This run uses the IHP SG13G2 PDK with a modified .lib file. The gates' delay, capacitance and power values were changed, so the results differ from those of the original IHP SG13G2. The other PDK files (.lef, .gds, wire RC) are unchanged.

<file path="src/rtl/trigger_capture_unit.sv">
// -----------------------------------------------------------------------------
// trigger_capture_unit
//
// Logic-analyzer style capture engine. After an arm it samples the 16 probe
// channels once every PRESCALING_FACTOR clocks. Each sample is written into an
// external ring buffer of 2^DEPTH_LOG2 words. Sampling continues until a
// per-channel edge trigger fires. Then POST_SAMPLES more samples are written
// and the block parks in DONE. TRIG_ADDR keeps the ring address of the
// trigger sample.
//
// Ports
//   clk, rst           single clock, asynchronous active-high reset
//   probe[15:0]        channel inputs, already synchronous to clk
//   PRESCALING_FACTOR  sample period in clocks (0 behaves as 1), latched on arm
//   TRIGGER_KIND[31:0] channel i kind in bits [2i+1:2i]:
//                      00 none, 01 rising, 10 falling, 11 either; latched on arm
//   arm, abort         level-sampled controls; abort wins over arm
//   mem_we/addr/data   write port to the sample RAM
//   BUSY               high in ARMED or CAPTURE
//   TRIGGERED          one-cycle pulse together with the trigger sample write
//   DONE               level, high in DONE
//   TRIG_ADDR          ring address of the trigger sample
//   dbg_state          current FSM state (IDLE=0, ARMED=1, CAPTURE=2, DONE=3)
//
// Handshake: mem_we is a one-cycle fire-and-forget strobe. The RAM must accept
// the word in the cycle mem_we is high. There is no ready or backpressure.
// -----------------------------------------------------------------------------
module trigger_capture_unit #(
  parameter int DEPTH_LOG2   = 10,
  parameter int POST_SAMPLES = 512
) (
  input  logic                  clk,
  input  logic                  rst,
  input  logic [15:0]           probe,
  input  logic [15:0]           PRESCALING_FACTOR,
  input  logic [31:0]           TRIGGER_KIND,
  input  logic                  arm,
  input  logic                  abort,
  output logic                  mem_we,
  output logic [DEPTH_LOG2-1:0] mem_addr,
  output logic [15:0]           mem_data,
  output logic                  BUSY,
  output logic                  TRIGGERED,
  output logic                  DONE,
  output logic [DEPTH_LOG2-1:0] TRIG_ADDR,
  output logic [1:0]            dbg_state
);

  typedef enum logic [1:0] {
    S_IDLE    = 2'd0,
    S_ARMED   = 2'd1,
    S_CAPTURE = 2'd2,
    S_DONE    = 2'd3
  } state_t;

  localparam logic [DEPTH_LOG2-1:0] POST_INIT = DEPTH_LOG2'(POST_SAMPLES);

  state_t                  state_q, state_d;
  logic [DEPTH_LOG2-1:0]   wr_ptr_q;
  logic [15:0]             presc_cnt_q;
  logic [15:0]             factor_q;
  logic [31:0]             kind_q;
  logic [15:0]             prev_q;
  logic                    prev_valid_q;
  logic [DEPTH_LOG2-1:0]   post_cnt_q;

  logic                    start_arm;
  logic                    post_open;
  logic                    strobe;
  logic                    do_write;
  logic [15:0]             hit_vec;
  logic                    trig;
  logic                    trig_take;

  // Control decode
  always_comb begin
    start_arm = ((state_q == S_IDLE) || (state_q == S_DONE)) && arm && !abort;
    // The post counter reaches 0 with the last post-trigger write. From then
    // on CAPTURE only waits one cycle before moving to DONE.
    post_open = (post_cnt_q != '0);
    strobe    = ((state_q == S_ARMED) || ((state_q == S_CAPTURE) && post_open))
                && (presc_cnt_q == 16'd0);
    do_write  = strobe && !abort;
  end

  // Per-channel edge detection between consecutive strobed samples
  always_comb begin
    hit_vec = '0;
    for (int i = 0; i < 16; i++) begin
      case (kind_q[2*i +: 2])
        2'b01:   hit_vec[i] = !prev_q[i] &&  probe[i];
        2'b10:   hit_vec[i] =  prev_q[i] && !probe[i];
        2'b11:   hit_vec[i] =  prev_q[i] !=  probe[i];
        default: hit_vec[i] = 1'b0;
      endcase
    end
    // The first sample after arm has no predecessor. It can only trigger in
    // free-run mode, when every channel kind is 00.
    trig      = strobe && (state_q == S_ARMED) &&
                (prev_valid_q ? (hit_vec != '0) : (kind_q == '0));
    trig_take = trig && !abort;
  end

  // Next-state logic
  always_comb begin
    state_d = state_q;
    if (abort) begin
      state_d = S_IDLE;
    end else begin
      case (state_q)
        S_IDLE:    if (arm) state_d = S_ARMED;
        S_DONE:    if (arm) state_d = S_ARMED;
        S_ARMED:   if (trig_take) state_d = S_CAPTURE;
        S_CAPTURE: if (!post_open) state_d = S_DONE;
        default:   state_d = S_IDLE;
      endcase
    end
  end

  // State register
  always_ff @(posedge clk or posedge rst) begin
    if (rst) state_q <= S_IDLE;
    else     state_q <= state_d;
  end

  // Datapath registers
  always_ff @(posedge clk or posedge rst) begin
    if (rst) begin
      wr_ptr_q     <= '0;
      presc_cnt_q  <= '0;
      factor_q     <= '0;
      kind_q       <= '0;
      prev_q       <= '0;
      prev_valid_q <= 1'b0;
      post_cnt_q   <= '0;
      mem_we       <= 1'b0;
      mem_addr     <= '0;
      mem_data     <= '0;
      TRIGGERED    <= 1'b0;
      TRIG_ADDR    <= '0;
    end else begin
      mem_we    <= do_write;
      TRIGGERED <= trig_take;
      if (do_write) begin
        mem_addr <= wr_ptr_q;
        mem_data <= probe;
      end

      if (start_arm) begin
        wr_ptr_q     <= '0;
        presc_cnt_q  <= '0;           // strobe on the first clock in ARMED
        prev_valid_q <= 1'b0;
        factor_q     <= (PRESCALING_FACTOR == 16'd0) ? 16'd1 : PRESCALING_FACTOR;
        kind_q       <= TRIGGER_KIND;
      end else if ((state_q == S_ARMED) || (state_q == S_CAPTURE)) begin
        if (strobe) begin
          presc_cnt_q  <= factor_q - 16'd1;
          wr_ptr_q     <= wr_ptr_q + DEPTH_LOG2'(1);
          prev_q       <= probe;
          prev_valid_q <= 1'b1;
        end else begin
          presc_cnt_q  <= presc_cnt_q - 16'd1;
        end

        if (trig_take) begin
          TRIG_ADDR  <= wr_ptr_q;
          post_cnt_q <= POST_INIT;
        end else if (strobe && (state_q == S_CAPTURE)) begin
          post_cnt_q <= post_cnt_q - DEPTH_LOG2'(1);
        end
      end
    end
  end

  assign BUSY      = (state_q == S_ARMED) || (state_q == S_CAPTURE);
  assign DONE      = (state_q == S_DONE);
  assign dbg_state = state_q;

endmodule

</file>
<file path="config.mk">
export PLATFORM = ihp-sg13g2
export DESIGN_NAME = trigger_capture_unit
export DESIGN_NICKNAME = d
export VERILOG_FILES = /design/src/rtl/trigger_capture_unit.sv
export SDC_FILE = /design/constraint.sdc
export NUM_CORES = 1
export LEC_CHECK = 0
export BUFFER_PORTS_ARGS = -buffer_cell sg13g2_buf_4
export CORE_ASPECT_RATIO = 0.9
export CORE_MARGIN = 20
export CORE_UTILIZATION = 61
export DETAILED_ROUTE_END_ITERATION = 8
export GPL_ROUTABILITY_DRIVEN = 0
export HOLD_SLACK_MARGIN = 0.05
export LIB_FILES = /design/modified/sg13g2_stdcell_typ_1p20V_25C.lib
export PLACE_DENSITY = 0.87
export SLEW_MARGIN = 25
export SYNTH_ARGS = -nofsm -noshare
export SYNTH_HDL_FRONTEND = slang
export SYNTH_SLANG_ARGS = --single-unit
export TNS_END_PERCENT = 1
</file>
<file path="constraint.sdc">
create_clock -name clk -period 8.2 [get_ports clk]
set_input_delay 1.64 -clock clk [delete_from_list [all_inputs] [get_ports clk]]
set_output_delay 1.64 -clock clk [all_outputs]
set_load 0.03 [all_outputs]
</file>
<file path="ihp-sg13g2_excerpts/config.mk">
# Some lines of ihp-sg13g2/config.mk
# A value set with ?= is a default, which the design's own settings replace.
export DONT_USE_CELLS += \
sg13g2_lgcp_1 \
sg13g2_sighold \
sg13g2_slgcp_1 \
sg13g2_dfrbp_2
export CORE_MARGIN ?= 17.5
export PLACE_DENSITY ?= 0.65
export MIN_ROUTING_LAYER    ?= Metal2
export MAX_ROUTING_LAYER    ?= Metal5
</file>
<file path="ihp-sg13g2_excerpts/tech.lef">
# Some lines of ihp-sg13g2/lef/sg13g2_tech.lef
LAYER Metal1
  TYPE ROUTING ;
  DIRECTION HORIZONTAL ;
  PITCH 0.42 ;
  WIDTH 0.16 ;
END Metal1
LAYER Metal2
  TYPE ROUTING ;
  DIRECTION VERTICAL ;
  PITCH 0.48 ;
  WIDTH 0.20 ;
END Metal2
LAYER Metal3
  TYPE ROUTING ;
  DIRECTION HORIZONTAL ;
  PITCH 0.42 ;
  WIDTH 0.20 ;
END Metal3
LAYER Metal4
  TYPE ROUTING ;
  DIRECTION VERTICAL ;
  PITCH 0.48 ;
  WIDTH 0.20 ;
END Metal4
LAYER Metal5
  TYPE ROUTING ;
  DIRECTION HORIZONTAL ;
  PITCH 0.42 ;
  WIDTH 0.20 ;
END Metal5
# Some lines of ihp-sg13g2/lef/sg13g2_stdcell.lef
SITE CoreSite
  CLASS CORE ;
  SIZE 0.48 BY 3.78 ;
END CoreSite
</file>
<file path="ihp-sg13g2_excerpts/setRC.tcl">
# Some lines of ihp-sg13g2/setRC.tcl
# kohm/um and pF/um, for estimates until the routed wires are extracted.
set_layer_rc -layer Metal2 -resistance 2.53519E-03 -capacitance 1.69121E-04
set_layer_rc -layer Metal3 -resistance 1.54329E-03 -capacitance 1.82832E-04
set_layer_rc -layer Metal4 -resistance 6.31424E-04 -capacitance 1.66454E-04
set_layer_rc -layer Metal5 -resistance 6.84051E-04 -capacitance 8.57431E-05
set_wire_rc -signal -resistance 2.07259E-03 -capacitance 1.73072E-04
set_wire_rc -clock -resistance 2.48603E-03 -capacitance 1.44812E-04
</file>
<file path="ihp-sg13g2_excerpts/modified/cells.lib">
/* Modified .lib (not the original IHP SG13G2 values) */
/* Excerpt of the modified library that the flow read. It holds, for a selection of cell families,
   the type with the most instances after synthesis of run 1. It also covers part of the worst setup
   path after synthesis of run 1. Some of that path's arcs have their delay table, with only the
   index points near the path's slews and loads. Where several tables fit an arc's edges, the
   slowest sets its delay; tables that set no delay on this path are left out. Further tables are
   examples, with their first few index points only. Other cells, attributes and tables are omitted.
   */
/* /design/modified/sg13g2_stdcell_typ_1p20V_25C.lib (modified) */
library (sg13g2_stdcell_typ_1p20V_25C) {
  delay_model : table_lookup;
  capacitive_load_unit (1,pf);
  leakage_power_unit : "1pW";
  time_unit : "1ns";
  voltage_unit : "1V";
  nom_voltage : 1.2;
  power_lut_template (POWER_7x7ds1) {
    variable_1 : input_transition_time;
    variable_2 : total_output_net_capacitance;
  }
  lu_table_template (TIMING_DELAY_7x7ds1) {
    variable_1 : input_net_transition;
    variable_2 : total_output_net_capacitance;
  }
  power_lut_template (passive_POWER_7x1ds1) {
    variable_1 : input_transition_time;
  }
  cell (sg13g2_a21oi_1) {
    area : 9.072;
    cell_leakage_power : 76.6996;
    pin (Y) {
      direction : "output";
      function : "!((A1*A2)+B1)";
      timing () {
        related_pin : "A2";
        timing_sense : negative_unate;
        timing_type : combinational;
        cell_fall (TIMING_DELAY_7x7ds1) {
          index_1 ("0.0966, 0.174");
          index_2 ("0.001, 0.0234");
          values ( \
            "0.0877555, 0.212455", \
            "0.110662, 0.251587" \
          );
        }
      }
    }
    pin (A1) {
      direction : "input";
      capacitance : 0.00268239;
      rise_capacitance : 0.00265747;
      fall_capacitance : 0.00270731;
    }
    pin (A2) {
      direction : "input";
      capacitance : 0.00271405;
      rise_capacitance : 0.00275528;
      fall_capacitance : 0.00267281;
    }
    pin (B1) {
      direction : "input";
      capacitance : 0.00256168;
      rise_capacitance : 0.00262443;
      fall_capacitance : 0.00249893;
    }
  }
  cell (sg13g2_and2_1) {
    area : 9.072;
    cell_leakage_power : 81.1899;
    pin (X) {
      direction : "output";
      function : "(A*B)";
      timing () {
        related_pin : "A";
        timing_sense : positive_unate;
        timing_type : combinational;
        cell_rise (TIMING_DELAY_7x7ds1) {
          index_1 ("0.0186, 0.0966");
          index_2 ("0.001, 0.0234");
          values ( \
            "0.100772, 0.205325", \
            "0.149701, 0.255732" \
          );
        }
      }
    }
    pin (A) {
      direction : "input";
      capacitance : 0.00170352;
      rise_capacitance : 0.00170473;
      fall_capacitance : 0.0017023;
    }
    pin (B) {
      direction : "input";
      capacitance : 0.0016992;
      rise_capacitance : 0.00173496;
      fall_capacitance : 0.00166344;
    }
  }
  cell (sg13g2_buf_1) {
    area : 7.2576;
    cell_leakage_power : 70.6029;
    pin (X) {
      direction : "output";
      function : "A";
      timing () {
        related_pin : "A";
        timing_sense : positive_unate;
        timing_type : combinational;
        cell_rise (TIMING_DELAY_7x7ds1) {
          index_1 ("0.0186, 0.0966, 0.174");
          index_2 ("0.001, 0.0234, 0.039, 0.0648");
          values ( \
            "0.0616291, 0.142991, 0.197025, 0.286216", \
            "0.102888, 0.185043, 0.239165, 0.328216", \
            "0.128697, 0.211766, 0.265785, 0.354986" \
          );
        }
      }
    }
    pin (A) {
      direction : "input";
      capacitance : 0.00190125;
      rise_capacitance : 0.00192589;
      fall_capacitance : 0.0018766;
    }
  }
  cell (sg13g2_dfrbpq_1) {
    area : 48.9888;
    cell_leakage_power : 449.254;
    pin (Q) {
      direction : "output";
      function : "IQ";
      timing () {
        related_pin : "CLK";
        timing_sense : non_unate;
        timing_type : rising_edge;
        cell_rise (TIMING_DELAY_7x7ds1) {
          index_1 ("0.0186, 0.0966");
          index_2 ("0.001, 0.0234, 0.039");
          values ( \
            "0.2204, 0.312394, 0.37347", \
            "0.273375, 0.36618, 0.427419" \
          );
        }
      }
    }
    pin (CLK) {
      direction : "input";
      capacitance : 0.00218805;
      rise_capacitance : 0.00234579;
      fall_capacitance : 0.00200402;
      internal_power () {
        rise_power (passive_POWER_7x1ds1) {
          index_1 ("0.0186, 0.0966");
          values ( \
            "0.0112677, 0.0108737" \
          );
        }
      }
    }
    pin (D) {
      direction : "input";
      capacitance : 0.0011215;
      rise_capacitance : 0.00111353;
      fall_capacitance : 0.00112948;
    }
    pin (RESET_B) {
      direction : "input";
      capacitance : 0.00401846;
      rise_capacitance : 0.00402631;
      fall_capacitance : 0.00401192;
    }
    ff (IQ,IQN) {
      clear : "RESET_B'";
      clocked_on : "CLK";
      next_state : "D";
    }
  }
  cell (sg13g2_inv_1) {
    area : 5.4432;
    cell_leakage_power : 61.1131;
    pin (Y) {
      direction : "output";
      function : "!(A)";
      timing () {
        related_pin : "A";
        timing_sense : negative_unate;
        timing_type : combinational;
        cell_rise (TIMING_DELAY_7x7ds1) {
          index_1 ("0.0186, 0.0966, 0.174");
          index_2 ("0.001, 0.0234, 0.039");
          values ( \
            "0.0285849, 0.118007, 0.17811", \
            "0.0553684, 0.177057, 0.239555", \
            "0.0687484, 0.223832, 0.293619" \
          );
        }
      }
    }
    pin (A) {
      direction : "input";
      capacitance : 0.00266673;
      rise_capacitance : 0.00271486;
      fall_capacitance : 0.00261861;
    }
  }
  cell (sg13g2_mux2_1) {
    area : 18.144;
    cell_leakage_power : 199.535;
    pin (X) {
      direction : "output";
      function : "(!S*A0)+(S*A1)";
      timing () {
        related_pin : "S";
        timing_sense : negative_unate;
        timing_type : combinational;
        when : "(A0 * !A1)";
        cell_fall (TIMING_DELAY_7x7ds1) {
          index_1 ("0.174, 0.3294");
          index_2 ("0.001, 0.0234, 0.039");
          values ( \
            "0.229987, 0.308392, 0.351706", \
            "0.266301, 0.344818, 0.388013" \
          );
        }
      }
      internal_power () {
        related_pin : "S";
        rise_power (POWER_7x7ds1) {
          index_1 ("0.0186, 0.0966");
          index_2 ("0.001, 0.0234, 0.039");
          values ( \
            "0.0115275, 0.0120109, 0.0120458", \
            "0.0114115, 0.0118703, 0.0119445" \
          );
        }
      }
    }
    pin (A0) {
      direction : "input";
      capacitance : 0.00225225;
      rise_capacitance : 0.00228664;
      fall_capacitance : 0.00221784;
    }
    pin (A1) {
      direction : "input";
      capacitance : 0.00233653;
      rise_capacitance : 0.00237079;
      fall_capacitance : 0.00230228;
    }
    pin (S) {
      direction : "input";
      capacitance : 0.00409075;
      rise_capacitance : 0.00412824;
      fall_capacitance : 0.00405326;
    }
  }
  cell (sg13g2_nand3b_1) {
    area : 12.7008;
    cell_leakage_power : 64.5715;
    pin (Y) {
      direction : "output";
      function : "!(!A_N*B*C)";
      timing () {
        related_pin : "A_N";
        timing_sense : positive_unate;
        timing_type : combinational;
        cell_rise (TIMING_DELAY_7x7ds1) {
          index_1 ("0.0186, 0.0966");
          index_2 ("0.001, 0.0234");
          values ( \
            "0.0735766, 0.16013", \
            "0.118385, 0.205786" \
          );
        }
      }
      internal_power () {
        related_pin : "C";
        rise_power (POWER_7x7ds1) {
          index_1 ("0.0186, 0.0966, 0.174");
          index_2 ("0.001, 0.0234");
          values ( \
            "0.00229701, 0.00231299", \
            "0.00210499, 0.00221546", \
            "0.00216676, 0.00216005" \
          );
        }
      }
    }
    pin (A_N) {
      direction : "input";
      capacitance : 0.00226701;
      rise_capacitance : 0.00229757;
      fall_capacitance : 0.00223644;
    }
    pin (B) {
      direction : "input";
      capacitance : 0.00303255;
      rise_capacitance : 0.00314037;
      fall_capacitance : 0.00292473;
    }
    pin (C) {
      direction : "input";
      capacitance : 0.00304964;
      rise_capacitance : 0.00317337;
      fall_capacitance : 0.0029259;
    }
  }
  cell (sg13g2_nand4_1) {
    area : 10.8864;
    pin (Y) {
      direction : "output";
      function : "!(A*B*C*D)";
      timing () {
        related_pin : "C";
        timing_sense : negative_unate;
        timing_type : combinational;
        cell_fall (TIMING_DELAY_7x7ds1) {
          index_1 ("0.0186, 0.0966");
          index_2 ("0.001, 0.0234");
          values ( \
            "0.106114, 0.344533", \
            "0.140486, 0.384717" \
          );
        }
      }
    }
    pin (A) {
      direction : "input";
      capacitance : 0.00292845;
      rise_capacitance : 0.00296052;
      fall_capacitance : 0.00289637;
    }
    pin (B) {
      direction : "input";
      capacitance : 0.00307055;
      rise_capacitance : 0.00316912;
      fall_capacitance : 0.00297196;
    }
    pin (C) {
      direction : "input";
      capacitance : 0.00308965;
      rise_capacitance : 0.00320119;
      fall_capacitance : 0.00297811;
    }
    pin (D) {
      direction : "input";
      capacitance : 0.00305933;
      rise_capacitance : 0.0031837;
      fall_capacitance : 0.00293497;
    }
  }
  cell (sg13g2_nor2_1) {
    area : 7.2576;
    cell_leakage_power : 49.7541;
    pin (Y) {
      direction : "output";
      function : "!(A+B)";
    }
    pin (A) {
      direction : "input";
      capacitance : 0.00264539;
      rise_capacitance : 0.0026206;
      fall_capacitance : 0.00267019;
    }
    pin (B) {
      direction : "input";
      capacitance : 0.00253958;
      rise_capacitance : 0.00260371;
      fall_capacitance : 0.00247545;
    }
  }
  cell (sg13g2_nor4_1) {
    area : 10.8864;
    pin (Y) {
      direction : "output";
      function : "!(A+B+C+D)";
      timing () {
        related_pin : "A";
        timing_sense : negative_unate;
        timing_type : combinational;
        cell_rise (TIMING_DELAY_7x7ds1) {
          index_1 ("0.0186, 0.0966, 0.174");
          index_2 ("0.001, 0.0234, 0.039");
          values ( \
            "0.149472, 0.493557, 0.730101", \
            "0.182098, 0.527188, 0.764331", \
            "0.203835, 0.552097, 0.78971" \
          );
        }
      }
    }
    pin (A) {
      direction : "input";
      capacitance : 0.00259847;
      rise_capacitance : 0.00256859;
      fall_capacitance : 0.00262835;
    }
    pin (B) {
      direction : "input";
      capacitance : 0.00261261;
      rise_capacitance : 0.00260467;
      fall_capacitance : 0.00262054;
    }
    pin (C) {
      direction : "input";
      capacitance : 0.00258593;
      rise_capacitance : 0.00259797;
      fall_capacitance : 0.00257388;
    }
    pin (D) {
      direction : "input";
      capacitance : 0.00246435;
      rise_capacitance : 0.00254428;
      fall_capacitance : 0.00238444;
    }
  }
  cell (sg13g2_o21ai_1) {
    area : 9.072;
    cell_leakage_power : 63.32;
    pin (Y) {
      direction : "output";
      function : "!((A1+A2)*B1)";
      timing () {
        related_pin : "A2";
        timing_sense : negative_unate;
        timing_type : combinational;
        cell_rise (TIMING_DELAY_7x7ds1) {
          index_1 ("0.0186, 0.0966");
          index_2 ("0.001, 0.0234, 0.039");
          values ( \
            "0.0929892, 0.344019, 0.51474", \
            "0.139757, 0.400667, 0.571948" \
          );
        }
      }
    }
    pin (A1) {
      direction : "input";
      capacitance : 0.00232637;
      rise_capacitance : 0.00239028;
      fall_capacitance : 0.00226245;
    }
    pin (A2) {
      direction : "input";
      capacitance : 0.00230501;
      rise_capacitance : 0.002434;
      fall_capacitance : 0.00217603;
    }
    pin (B1) {
      direction : "input";
      capacitance : 0.00221464;
      rise_capacitance : 0.00227674;
      fall_capacitance : 0.00215255;
    }
  }
  cell (sg13g2_or2_1) {
    area : 9.072;
    cell_leakage_power : 111.448;
    pin (X) {
      direction : "output";
      function : "(A+B)";
      timing () {
        related_pin : "A";
        timing_sense : positive_unate;
        timing_type : combinational;
        cell_rise (TIMING_DELAY_7x7ds1) {
          index_1 ("0.0186, 0.0966");
          index_2 ("0.001, 0.0234");
          values ( \
            "0.0918777, 0.199416", \
            "0.152455, 0.260846" \
          );
        }
      }
    }
    pin (A) {
      direction : "input";
      capacitance : 0.00199969;
      rise_capacitance : 0.00199203;
      fall_capacitance : 0.00200733;
    }
    pin (B) {
      direction : "input";
      capacitance : 0.00186067;
      rise_capacitance : 0.00190266;
      fall_capacitance : 0.00181867;
    }
  }
  cell (sg13g2_xor2_1) {
    area : 14.5152;
    cell_leakage_power : 105.346;
    pin (X) {
      direction : "output";
      function : "(A^B)";
      timing () {
        related_pin : "A";
        timing_sense : non_unate;
        timing_type : combinational;
        cell_rise (TIMING_DELAY_7x7ds1) {
          index_1 ("0.0186, 0.0966");
          index_2 ("0.001, 0.0234");
          values ( \
            "0.0857403, 0.278374", \
            "0.127516, 0.3267" \
          );
        }
      }
    }
    pin (A) {
      direction : "input";
      capacitance : 0.00511329;
      rise_capacitance : 0.00517415;
      fall_capacitance : 0.00505242;
    }
    pin (B) {
      direction : "input";
      capacitance : 0.00457069;
      rise_capacitance : 0.00464293;
      fall_capacitance : 0.00449846;
    }
  }
}
</file>
(results with the modified .lib)
# --- The excerpt's cells in the synthesized netlist of run 1 ---
synth_cells_by_type:
  columns: ["lib_cell", "count", "total_area_um2"]
  rows:
  - ["dfrbpq_1", 141, 6907.4]
  - ["mux2_1", 99, 1796.3]
  - ["nand3b_1", 36, 457.2]
  - ["o21ai_1", 33, 299.4]
  - ["nor2_1", 31, 225.0]
  - ["a21oi_1", 22, 199.6]
  - ["nor4_1", 20, 217.7]
  - ["nand4_1", 17, 185.1]
  - ["buf_1", 15, 108.9]
  - ["inv_1", 15, 81.6]
  - ["xor2_1", 12, 174.2]
  - ["and2_1", 11, 99.8]
  - ["or2_1", 5, 45.4]
  - ["other types (21)", 130, 1454.9]
  - ["all cells", 587, 12252.4]

# --- Worst setup path after synthesis of run 1, arc by arc ---
# Ideal clock, no wire load.
synth_launch:
  path_type: "input to register"
  port_arrival_ns: 1.6400
synth_path_arcs:
  columns: ["lib_cell", "arc", "edge_in_out", "input_transition_ns", "fanout", "load_pF", "cell_delay_ns", "out_arrival_ns"]
  rows:
  - ["nand3b_1", "A_N to Y", "rise to rise", 0.0000, 1, 0.0032, 0.0714, 1.7114]
  - ["nand4_1", "C to Y", "rise to fall", 0.0531, 1, 0.0026, 0.1388, 1.8502]
  - ["nor4_1", "A to Y", "fall to rise", 0.0972, 1, 0.0028, 0.2093, 2.0595]
  - ["a21oi_1", "A2 to Y", "rise to fall", 0.1504, 2, 0.0044, 0.1240, 2.1836]
  - ["o21ai_1", "A2 to Y", "fall to rise", 0.0820, 1, 0.0019, 0.1417, 2.3252]
  - ["buf_1", "A to X", "rise to rise", 0.1042, 5, 0.0184, 0.1694, 2.4947]
  - ["buf_1", "A to X", "rise to rise", 0.1056, 10, 0.0338, 0.2243, 2.7190]
  - ["mux2_1", "S to X", "rise to fall", 0.1810, 1, 0.0011, 0.2321, 2.9511]
synth_path_end:
  t_arrival_ns: 2.9511
  required_ns: 8.0235
  slack_ns: 5.0724

(results with the modified .lib)
==> summary.md, run 1 <==
| Metric | Value |
|---|---|
| Clock buffer depth | 3 |
| Port Buf Inserts | 109 |
| Largest cells by area after synthesis | dfrbpq_1, mux2_1, nand3b_1, o21ai_1, nor2_1 |
| Final Hold Violating Endpoints | 0 |
| DR WL Metal3 | 11.4 mm |
| Area grow syn2layout | 25.9% |
| Core area | 19100 um^2 |
| Min Tclk post-route | 3650 ps |
| Wire length on Metal2 | 13.4 mm |
| Ordered cell list for the critical path | buf_4, nand3b_1, nand4_1, nor4_1, a21oi_1, o21ai_1, buf_1, mux2_1 |
| Leading area contributor after synthesis | dfrbpq_1 |
| Crit Path Max Fanout | 8 |
| Cts hold-fix bufs | 0 |
| Tightest Hold Check Type | flop to flop |
| Initial Utilization | 0.641 |
| Max cap viols | 0 |
| Hold Path Sink | mem_addr[7] |
| Cells on Worst Hold Path | 1 |
| Clk root buf | buf_8 |
| Worst setup EP type | flop |
| Net Sw Frac | 0.193 |
| Critical path's top delay family | compound AO/OA/AOI/OAI gates |
| Initial antenna violation count | 0 |
| Die span in x | 189 um |
| Post-Route WL | 26.1 mm |
| Hold path start | mem_addr[7] |
| Setup tns final | 0 ps |
| RSZ-0062 raised after global routing | no |
| Vias in the first global route | 5413 |
| Reg-to-reg critical path endpoint | mem_addr[9] |
| DIE AREA | 33000 um^2 |
| Comb power frac | 0.172 |
| Die Ht | 174 um |
| DRT iter0 DRCs | 366 |
| Sw power | 516 uW |
| Tap cells | 0 |
| Hpwl dp | 18.3 mm |
| Postcts setup bufs | 0 |
| Fmax | 0.274 GHz |
| Least-Margin Pin Slew | 786 ps |
| Cell variety after synth | 34 |
| Cell Pwr Density | 173 nW/um^2 |
| Seq/Total Area, Yosys | 0.564 |
| CP max stage delay | 690 ps |
| Worst-Skew Late Latency | 440 ps |
| Clk network pwr share | 0.357 |
| Clock-pin slew on the worst setup and hold paths | 30 ps |
| Final slew viol count | 0 |
| Commonest non-fill, non-tap cell in the layout | dfrbpq_1 |
| Layout Skew | 5.64 ps |
| Fraction of layout cells with a size suffix above 1 | 0.242 |
| Final net count | 827 |
| Post_cts resized | 0 |
| CTS sink count | 141 |
| CTS tree | done |
| Slowest stage cell on the critical path | o21ai_1 |
| GRT Overall Usage | 0.106 |
| CP arrival | 3910 ps |
| Antenna cells | 0 |
| Clock buffer count from CTS | 49 |
| Reg2reg setup slack | 4940 ps |
| DRC Markers | 0 |
| DRT Pass-1 Iters | 5 |
| Grt ovf | 0 |
| Synthesis-stage register bit count | 141 |
| H-tree depth | 5 |
| Cell depth of the worst flop-to-flop path | 8 |
| Failing checks | max-fanout violations |
| Max_slew headroom | 0.686 |
| Most frequent cells in the layout | dfrbpq_1, buf_4, mux2_1, buf_1, nand3b_1 |
| Wire per inst | 33.8 um |
| Prevailing post-synth register cell | dfrbpq_1 |
| Critical Path RT | 8460 ps |
| Gate count of the mapped netlist | 587 |
| DR vias | 5355 |
| P_leak | 235 nW |
| Status | finished, violations left |
| Max-fanout violation count | 1 |
| Final Setup Violations | 0 |
| Maximum vdd drop | 2580 uV |
| WL Metal4 | 1.23 mm |
| Buf/Inv on CP | 2 |
| Mean Syn Cell Area | 20.9 um^2 |
| Largest net degree at the start of global routing | 17 |
| IO Count | 110 |
| Sequential share of power | 0.472 |
| Setup CP Type | input port to flop |
| Max Used Layer | Metal5 |
| Synth top area share | 0.564 |
| Internal | 2.15 mW |
| Global-route wire length before repair | 40.4 mm |
| Mapped cell area | 12300 um^2 |
| Yosys warning count | 1 |
| Antenna viol nets, final | 0 |
| Fin crit share | 0.445 |
| Syn Nets | 655 |
| Vias per Instance | 6.95 |
| CP Launch Point | probe[3] |
| Reg-to-reg critical path startpoint | presc_cnt_q[11] |
| Final core occ | 0.807 |
| Row cnt | 34 |
| Crit start category | input port |
stage by stage:
step                      power [mW]  cells  hold WS [ps]  instance area, um^2  worst slack (ps)
after floorplan                 1.57    587           394                12300              3440
after global placement          1.68    708           412                13800              4290
after detailed placement        1.70    708           419                13800              4180
after CTS                       2.66    770           432                15400              4600
after global routing            2.75    770           438                15400              4480
final                           2.66    770           428                15400              4550
cell families (layout without fill, tap and decap cells):
| kind of cell | count (synthesis) | count (layout) | share of synthesized area |
|---|---|---|---|
| multiplexers | 99 | 99 | 0.147 |
| AO/OA/AOI/OAI | 75 | 75 | 0.0613 |
| XOR/XNOR | 20 | 20 | 0.0237 |
| buffers and inverters | 50 | 233 | 0.0367 |
| flip-flops | 141 | 141 | 0.564 |
| AND/OR/NAND/NOR | 202 | 202 | 0.168 |
metal layers:
metal,global-route usage,vias up
Metal1,-,2567
Metal5,0,-
Metal2,0.275,2545
Metal3,0.162,234
Metal4,0.00188,9
cell type report:
type / count / area, um^2
Sequential cell: 141 / 6910
Multi-Input combinational cell: 396 / 4900
Fill cell: 630 / 3690
Timing Repair Buffer: 156 / 1920
Clock buffer: 62 / 1620
Inverter: 15 / 81.6
worst max-delay path by stage:
stage,endpoint,cells past startpoint
final,TRIG_ADDR[0],8
after global routing,TRIG_ADDR[0],8
after CTS,TRIG_ADDR[0],8
after detailed placement,TRIG_ADDR[0],8
after global placement,TRIG_ADDR[0],8
after floorplan,TRIGGERED,1
flip-flops by register name, summed over array words and instances (netlist names):
register / cells
kind_q: 32
factor_q: 16
mem_data: 16
presc_cnt_q: 16
prev_q: 16
TRIG_ADDR: 10
mem_addr: 10
post_cnt_q: 10
wr_ptr_q: 10
dbg_state: 2
TRIGGERED: 1
mem_we: 1
prev_valid_q: 1
synthesized netlist by cell type (2+ instances only):
cell,number
a21o_1,9
a21oi_1,22
a221oi_1,4
a22oi_1,6
and2_1,11
and3_1,2
buf_1,15
buf_2,9
buf_4,9
buf_8,2
dfrbpq_1,141
inv_1,15
mux2_1,99
nand2_1,25
nand2b_1,5
nand2b_2,3
nand3_1,12
nand3b_1,36
nand4_1,17
nor2_1,31
nor2_2,2
nor2b_1,8
nor3_1,11
nor3_2,4
nor4_1,20
nor4_2,4
o21ai_1,33
or2_1,5
or3_1,4
xnor2_1,8
xor2_1,12
power groups by stage:
stage | clock network [mW] | logic, mW | registers (mW)
2_1_floorplan | 0 | 0.305 | 1.26
4_1_cts | 0.953 | 0.453 | 1.26
6_report | 0.951 | 0.457 | 1.26
3_5_place_dp | 0 | 0.444 | 1.26
5_1_grt | 0.986 | 0.491 | 1.27
3_3_place_gp | 0 | 0.430 | 1.25
No activity file was read; power rests on OpenSTA's default activity.
==> run 2, diff against run 1 <==
ABC_AREA = 1   (was default)
CORE_UTILIZATION = 56   (was 61)
PLACE_DENSITY = 0.82   (was 0.87)
clock period = 3.4 ns   (was 8.2 ns; I/O delays follow)
(results with the modified .lib)
==> summary.md, run 2 <==
| Metric | Value |
|---|---|
| Synthesis-stage register bit count | 141 |
| Least-Margin Pin Slew | 559 ps |
| Final slew viol count | 0 |
| Crit start category | flop |
| Vias per Instance | 6.30 |
| Failing checks | max-fanout violations |
| Synth top cells by count | dfrbpq_1, nor2_1, a21oi_1, inv_1, nand2_1 |
| Ordered cell list for the critical path | nor3_2, nand3_1, nor3_2, nand3_1, a21oi_2, nor2_2, a21oi_2, nand2_2, nor3_2, nand3_1, nor3_2, nand3_1, nor3_2, nand3_1, buf_2, o21ai_1, nand2_1, nand2_1 |
| Row cnt | 35 |
| CTS sink count | 141 |
| PnR Total Power | 6.95 mW |
| Leading area contributor after synthesis | dfrbpq_1 |
| IO Count | 110 |
| H-tree depth | 5 |
| Final Setup Violations | 0 |
| DIE AREA | 33600 um^2 |
| Die span in x | 191 um |
| Tightest Hold Check Type | flop to flop |
| Synth top area share | 0.601 |
| Largest net degree at the start of global routing | 17 |
| Most frequent cells in the layout | dfrbpq_1, buf_4, nor2_1, buf_1, a21oi_1 |
| Slowest stage cell on the critical path | dfrbpq_2 |
| Clock-pin slew on the worst setup and hold paths | 30 ps |
| Post-Route WL | 23.9 mm |
| Seq/Total Area, Yosys | 0.601 |
| Worst setup EP type | flop |
| Cell variety after synth | 24 |
| Die Ht | 176 um |
| Antenna viol nets, final | 0 |
| Critical path's top delay family | simple AND/OR/NAND/NOR gates |
| Yosys warning count | 1 |
| Tap cells | 0 |
| Wire per inst | 27.3 um |
| Clock buffer depth | 3 |
| Status | finished, violations left |
| GRT Overall Usage | 0.0951 |
| Mapped cell area | 11500 um^2 |
| Final net count | 934 |
| Initial Utilization | 0.576 |
| Global-route wire length before repair | 37.1 mm |
| Hpwl dp | 17.6 mm |
| CP arrival | 3590 ps |
| Clock buffer count from CTS | 49 |
| RSZ-0062 raised after global routing | yes |
| Most flop-heavy register | kind_q |
| CP max stage delay | 270 ps |
| Crit Path Max Fanout | 6 |
| Min Tclk post-route | 3340 ps |
| Fraction of layout cells with a size suffix above 1 | 0.217 |
| Maximum vdd drop | 5650 uV |
| Clk root buf | buf_8 |
| Mean Syn Cell Area | 17.8 um^2 |
| Max-fanout violation count | 1 |
| Port Buf Inserts | 109 |
| DR vias | 5526 |
| Largest cells by area after synthesis | dfrbpq_1, a21oi_1, mux2_1, nor2_1, inv_1 |
| Gate count of the mapped netlist | 646 |
| P_leak | 259 nW |
| Max_slew headroom | 0.777 |
| DRT iter0 DRCs | 373 |
| WHS | 414 ps |
| Top-count cell post-synth | dfrbpq_1 |
| Syn Nets | 714 |
| DRC Markers | 0 |
| Core area | 19900 um^2 |
| Grt ovf | 0 |
| Final Hold Violating Endpoints | 0 |
| Area grow syn2layout | 31.7% |
| CTS tree | done |
| Antenna cells | 0 |
| Cell Pwr Density | 459 nW/um^2 |
| Initial antenna violation count | 0 |
| Max reg flops | 32 |
| Fin crit share | 0.982 |
| Critical Path RT | 3650 ps |
| Prevailing post-synth register cell | dfrbpq_1 |
| Setup CP Type | flop to flop |
| Worst-Skew Late Latency | 440 ps |
| Commonest non-fill, non-tap cell in the layout | dfrbpq_1 |
| Buf/Inv on CP | 1 |
| Max cap viols | 0 |
| Vias in the first global route | 5408 |
| DRT Pass-1 Iters | 4 |
| Fmax | 0.300 GHz |
| Layout Skew | 20.1 ps |
[run 2: cell types whose count changed in the layout (fill, tap and decap cells not counted), sizes merged, moves of 32 or more]
cell,delta
inv,+64
mux2,-62
a21oi,+58
nor2,+49
buf,+36
nand3b,-36
nand2,+32
[run 2: report_power, final]
| group | switching (mW) | total, mW | internal, mW |
|---|---|---|---|
| clock network | 0.515 | 2.27 | 1.76 |
| logic | 0.656 | 1.36 | 0.706 |
| registers | 0.238 | 3.31 | 3.07 |
| total | 1.41 | 6.95 | 5.54 |
[run 2: path summary, 6_finish.rpt]
path	from	endpoint	slack (ps)	cells after the start
worst max-delay path	post_cnt_q[0]	presc_cnt_q[15]	60	18
worst min-delay path	wr_ptr_q[6]	wr_ptr_q[6]	410	1
worst max register to register	post_cnt_q[0]	presc_cnt_q[15]	60	18
min in group asynchronous	rst	post_cnt_q[6]	620	2
worst min register to register	wr_ptr_q[6]	wr_ptr_q[6]	410	1
max in group asynchronous	rst	factor_q[7]	1860	5
[run 2: timing repair]
action | 4_1_cts | 5_1_grt
hold buffers | 0 | 0
endpoints found under the setup margin | 3 | 6
gates resized for setup | 0 | 5
setup buffers | 1 | 22
pin swaps | 1 | 13
[run 2: logic make-up (layout without fill, tap and decap cells)]
group | after synthesis | after routing | synth area share
xor+xnor | 8 | 8 | 0.0101
mux | 37 | 37 | 0.0585
simple gates | 210 | 210 | 0.152
compound gates | 148 | 148 | 0.125
flops | 141 | 141 | 0.601
buf+inv | 102 | 333 | 0.0534
[run 2: routing by layer]
layer	vias to the layer above	global-route usage	wire [um]
Metal5	-	0	19
Metal4	2	0	892
Metal3	191	0.146	10200
Metal2	2591	0.246	12800
Metal1	2742	-	-
[run 2: worst reg2reg max path, delay by kind of cell (launching register included)]
family / cells / stage delay [ps]
and+or+nand+nor: 14 / 2330
AOI/OAI and AO/OA: 3 / 410
DFF: 1 / 270
buffers and inverters: 1 / 150
[run 2: final cells by class]
type	count	area, um^2
Clock buffer	62	1620
Inverter	79	432
Timing Repair Buffer	192	2190
Multi-Input combinational cell	403	3970
Sequential cell	141	6910
Fill cell	777	4810
[run 2: metrics by stage]
step | std cells | TNS (ps) | utilization | setup slack, ps | instance area, um^2
6_report | 877 | 0 | 0.759 | 62.8 | 15100
5_1_grt | 877 | -718 | 0.759 | -147 | 15100
4_1_cts | 855 | 0 | 0.750 | 2.61 | 15000
3_5_place_dp | 792 | 0 | 0.668 | 17.1 | 13300
3_3_place_gp | 792 | 0 | 0.668 | 182 | 13300
2_1_floorplan | 646 | 0 | - | 417 | 11500
==> run 3, diff against run 2 <==
RECOVER_POWER = 100   (was default)
(results with the modified .lib)
==> summary.md, run 3 (same netlist as run 2, synthesis figures left out) <==
| Metric | Value |
|---|---|
| Reg-to-reg critical path startpoint | post_cnt_q[0] |
| Cells on Worst Hold Path | 1 |
| RSZ-0062 raised after global routing | yes |
| Final slew viol count | 0 |
| Vias in the first global route | 5408 |
| Antenna viol nets, final | 0 |
| Global-route wire length before repair | 37.1 mm |
| Reg2reg setup slack | 60 ps |
| Worst setup EP type | flop |
| Area grow syn2layout | 29.3% |
| Crit Path Max Fanout | 6 |
| Maximum vdd drop | 5640 uV |
| Initial Utilization | 0.576 |
| GRT Overall Usage | 0.0951 |
| Setup CP Type | flop to flop |
| H-tree depth | 5 |
| Port Buf Inserts | 109 |
| Min Tclk post-route | 3340 ps |
| Fraction of layout cells with a size suffix above 1 | 0.170 |
| Cell depth of the worst flop-to-flop path | 18 |
| Fin crit share | 0.983 |
| Final net count | 934 |
| Layout Skew | 20.1 ps |
| CTS tree | done |
| CP arrival | 3590 ps |
| Critical Path RT | 3650 ps |
| Failing checks | max-fanout violations |
| Register area | 6910 um^2 |
| Placed inst area | 13300 um^2 |
| Max reg flops | 32 |
| CP Launch Point | post_cnt_q[0] |
| Cell Pwr Density | 460 nW/um^2 |
| Cts hold-fix bufs | 0 |
| Setup tns final | 0 ps |
| Status | finished, violations left |
| Least-Margin Pin Slew | 567 ps |
| Final Instance Area | 14800 um^2 |
| CTS sink count | 141 |
| Most flop-heavy register | kind_q |
| Clock buffer count from CTS | 49 |
| Final Setup Violations | 0 |
| Reg-to-reg critical path endpoint | presc_cnt_q[15] |
| Tightest Hold Check Type | flop to flop |
| Core area | 19900 um^2 |
| Worst-Skew Late Latency | 440 ps |
| DRC Markers | 0 |
| Die span in x | 191 um |
| Tap cells | 0 |
| Clock buffer depth | 3 |
| Antenna cells | 0 |
| P_leak | 261 nW |
| Vias per Instance | 6.32 |
| PnR worst setup slack | 59.3 ps |
| Wire per inst | 27.3 um |
| Fmax | 0.299 GHz |
| Setup Slack @ Placement | 17.1 ps |
| Max_slew headroom | 0.774 |
| Row cnt | 35 |
| Die Ht | 176 um |
| IO Count | 110 |
| Clk root buf | buf_8 |
| Largest net degree at the start of global routing | 17 |
| DRT Pass-1 Iters | 4 |
| Hpwl dp | 17.6 mm |
| DIE AREA | 33600 um^2 |
| Hold path start | wr_ptr_q[6] |
| Grt ovf | 0 |
| Commonest non-fill, non-tap cell in the layout | dfrbpq_1 |
| Fill cells | 810 |
| Initial antenna violation count | 0 |
| Max-fanout violation count | 1 |
| Crit start category | flop |
| Multi-input combinational cell area | 3970 um^2 |
| DR vias | 5540 |
| Most frequent cells in the layout | dfrbpq_1, buf_1, nor2_1, inv_1, a21oi_1 |
| DRT iter0 DRCs | 364 |
| Max cap viols | 0 |
| Post-Route WL | 23.9 mm |
| PnR Total Power | 6.83 mW |
| Clock-pin slew on the worst setup and hold paths | 30 ps |
| Final Hold Violating Endpoints | 0 |
| Hold Path Sink | wr_ptr_q[6] |
run 3: changes by cell type in the layout (fill, tap and decap cells not counted):
| cell | before | now |
|---|---|---|
| buf_1 | 80 | 119 |
| inv_1 | 78 | 79 |
| inv_2 | 1 | 0 |
| buf_4 | 109 | 69 |
| dlygate4sd2_1 | 0 | 1 |
run 3: metrics by stage:
stage	hold WS (ps)	utilization	instances
after floorplan	358	-	646
after global placement	378	0.668	792
after detailed placement	406	0.668	792
after CTS	419	0.750	855
after global routing	442	0.744	877
final	416	0.744	877
run 3: cell type report:
type	instances	share of cell area
Sequential cell	141	0.466
Multi-Input combinational cell	403	0.268
Timing Repair Buffer	192	0.128
Clock buffer	62	0.109
Inverter	79	0.0290
run 3: how the worst max path moves through the flow:
stage,to,slack (ps),cells after the start
2_1_floorplan,presc_cnt_q[15],420,18
3_3_place_gp,presc_cnt_q[15],180,17
3_5_place_dp,presc_cnt_q[15],20,17
4_1_cts,presc_cnt_q[15],3,17
5_1_grt,presc_cnt_q[15],-150,18
6_report,presc_cnt_q[15],60,18
run 3: worst max-delay path: stages (launching register included):
cell	delay [ps]
dfrbpq_2	270
nor3_2	130
nand3_1	220
nor3_2	200
nand3_1	240
a21oi_2	140
nor2_2	130
a21oi_2	130
nand2_2	100
nor3_2	180
nand3_1	240
nor3_2	200
nand3_1	180
nor3_2	190
nand3_1	140
buf_2	150
o21ai_1	150
nand2_1	120
nand2_1	60
run 3: what timing repair did:
item,in CTS,in global routing
endpoints found under the setup margin,3,6
pin swaps,1,13
gates resized for setup,0,5
setup buffers,1,22
run 3: where the power goes:
group / switching (mW) / total, mW / internal (mW)
sequential: 0.231 / 3.30 / 3.07
combinational: 0.655 / 1.25 / 0.593
clock: 0.517 / 2.27 / 1.76
run 3: metal layers:
metal / track usage / routed length, um
Metal2: 0.246 / 12600
Metal3: 0.146 / 10300
Metal4: 0 / 1010
Metal5: 0 / 0
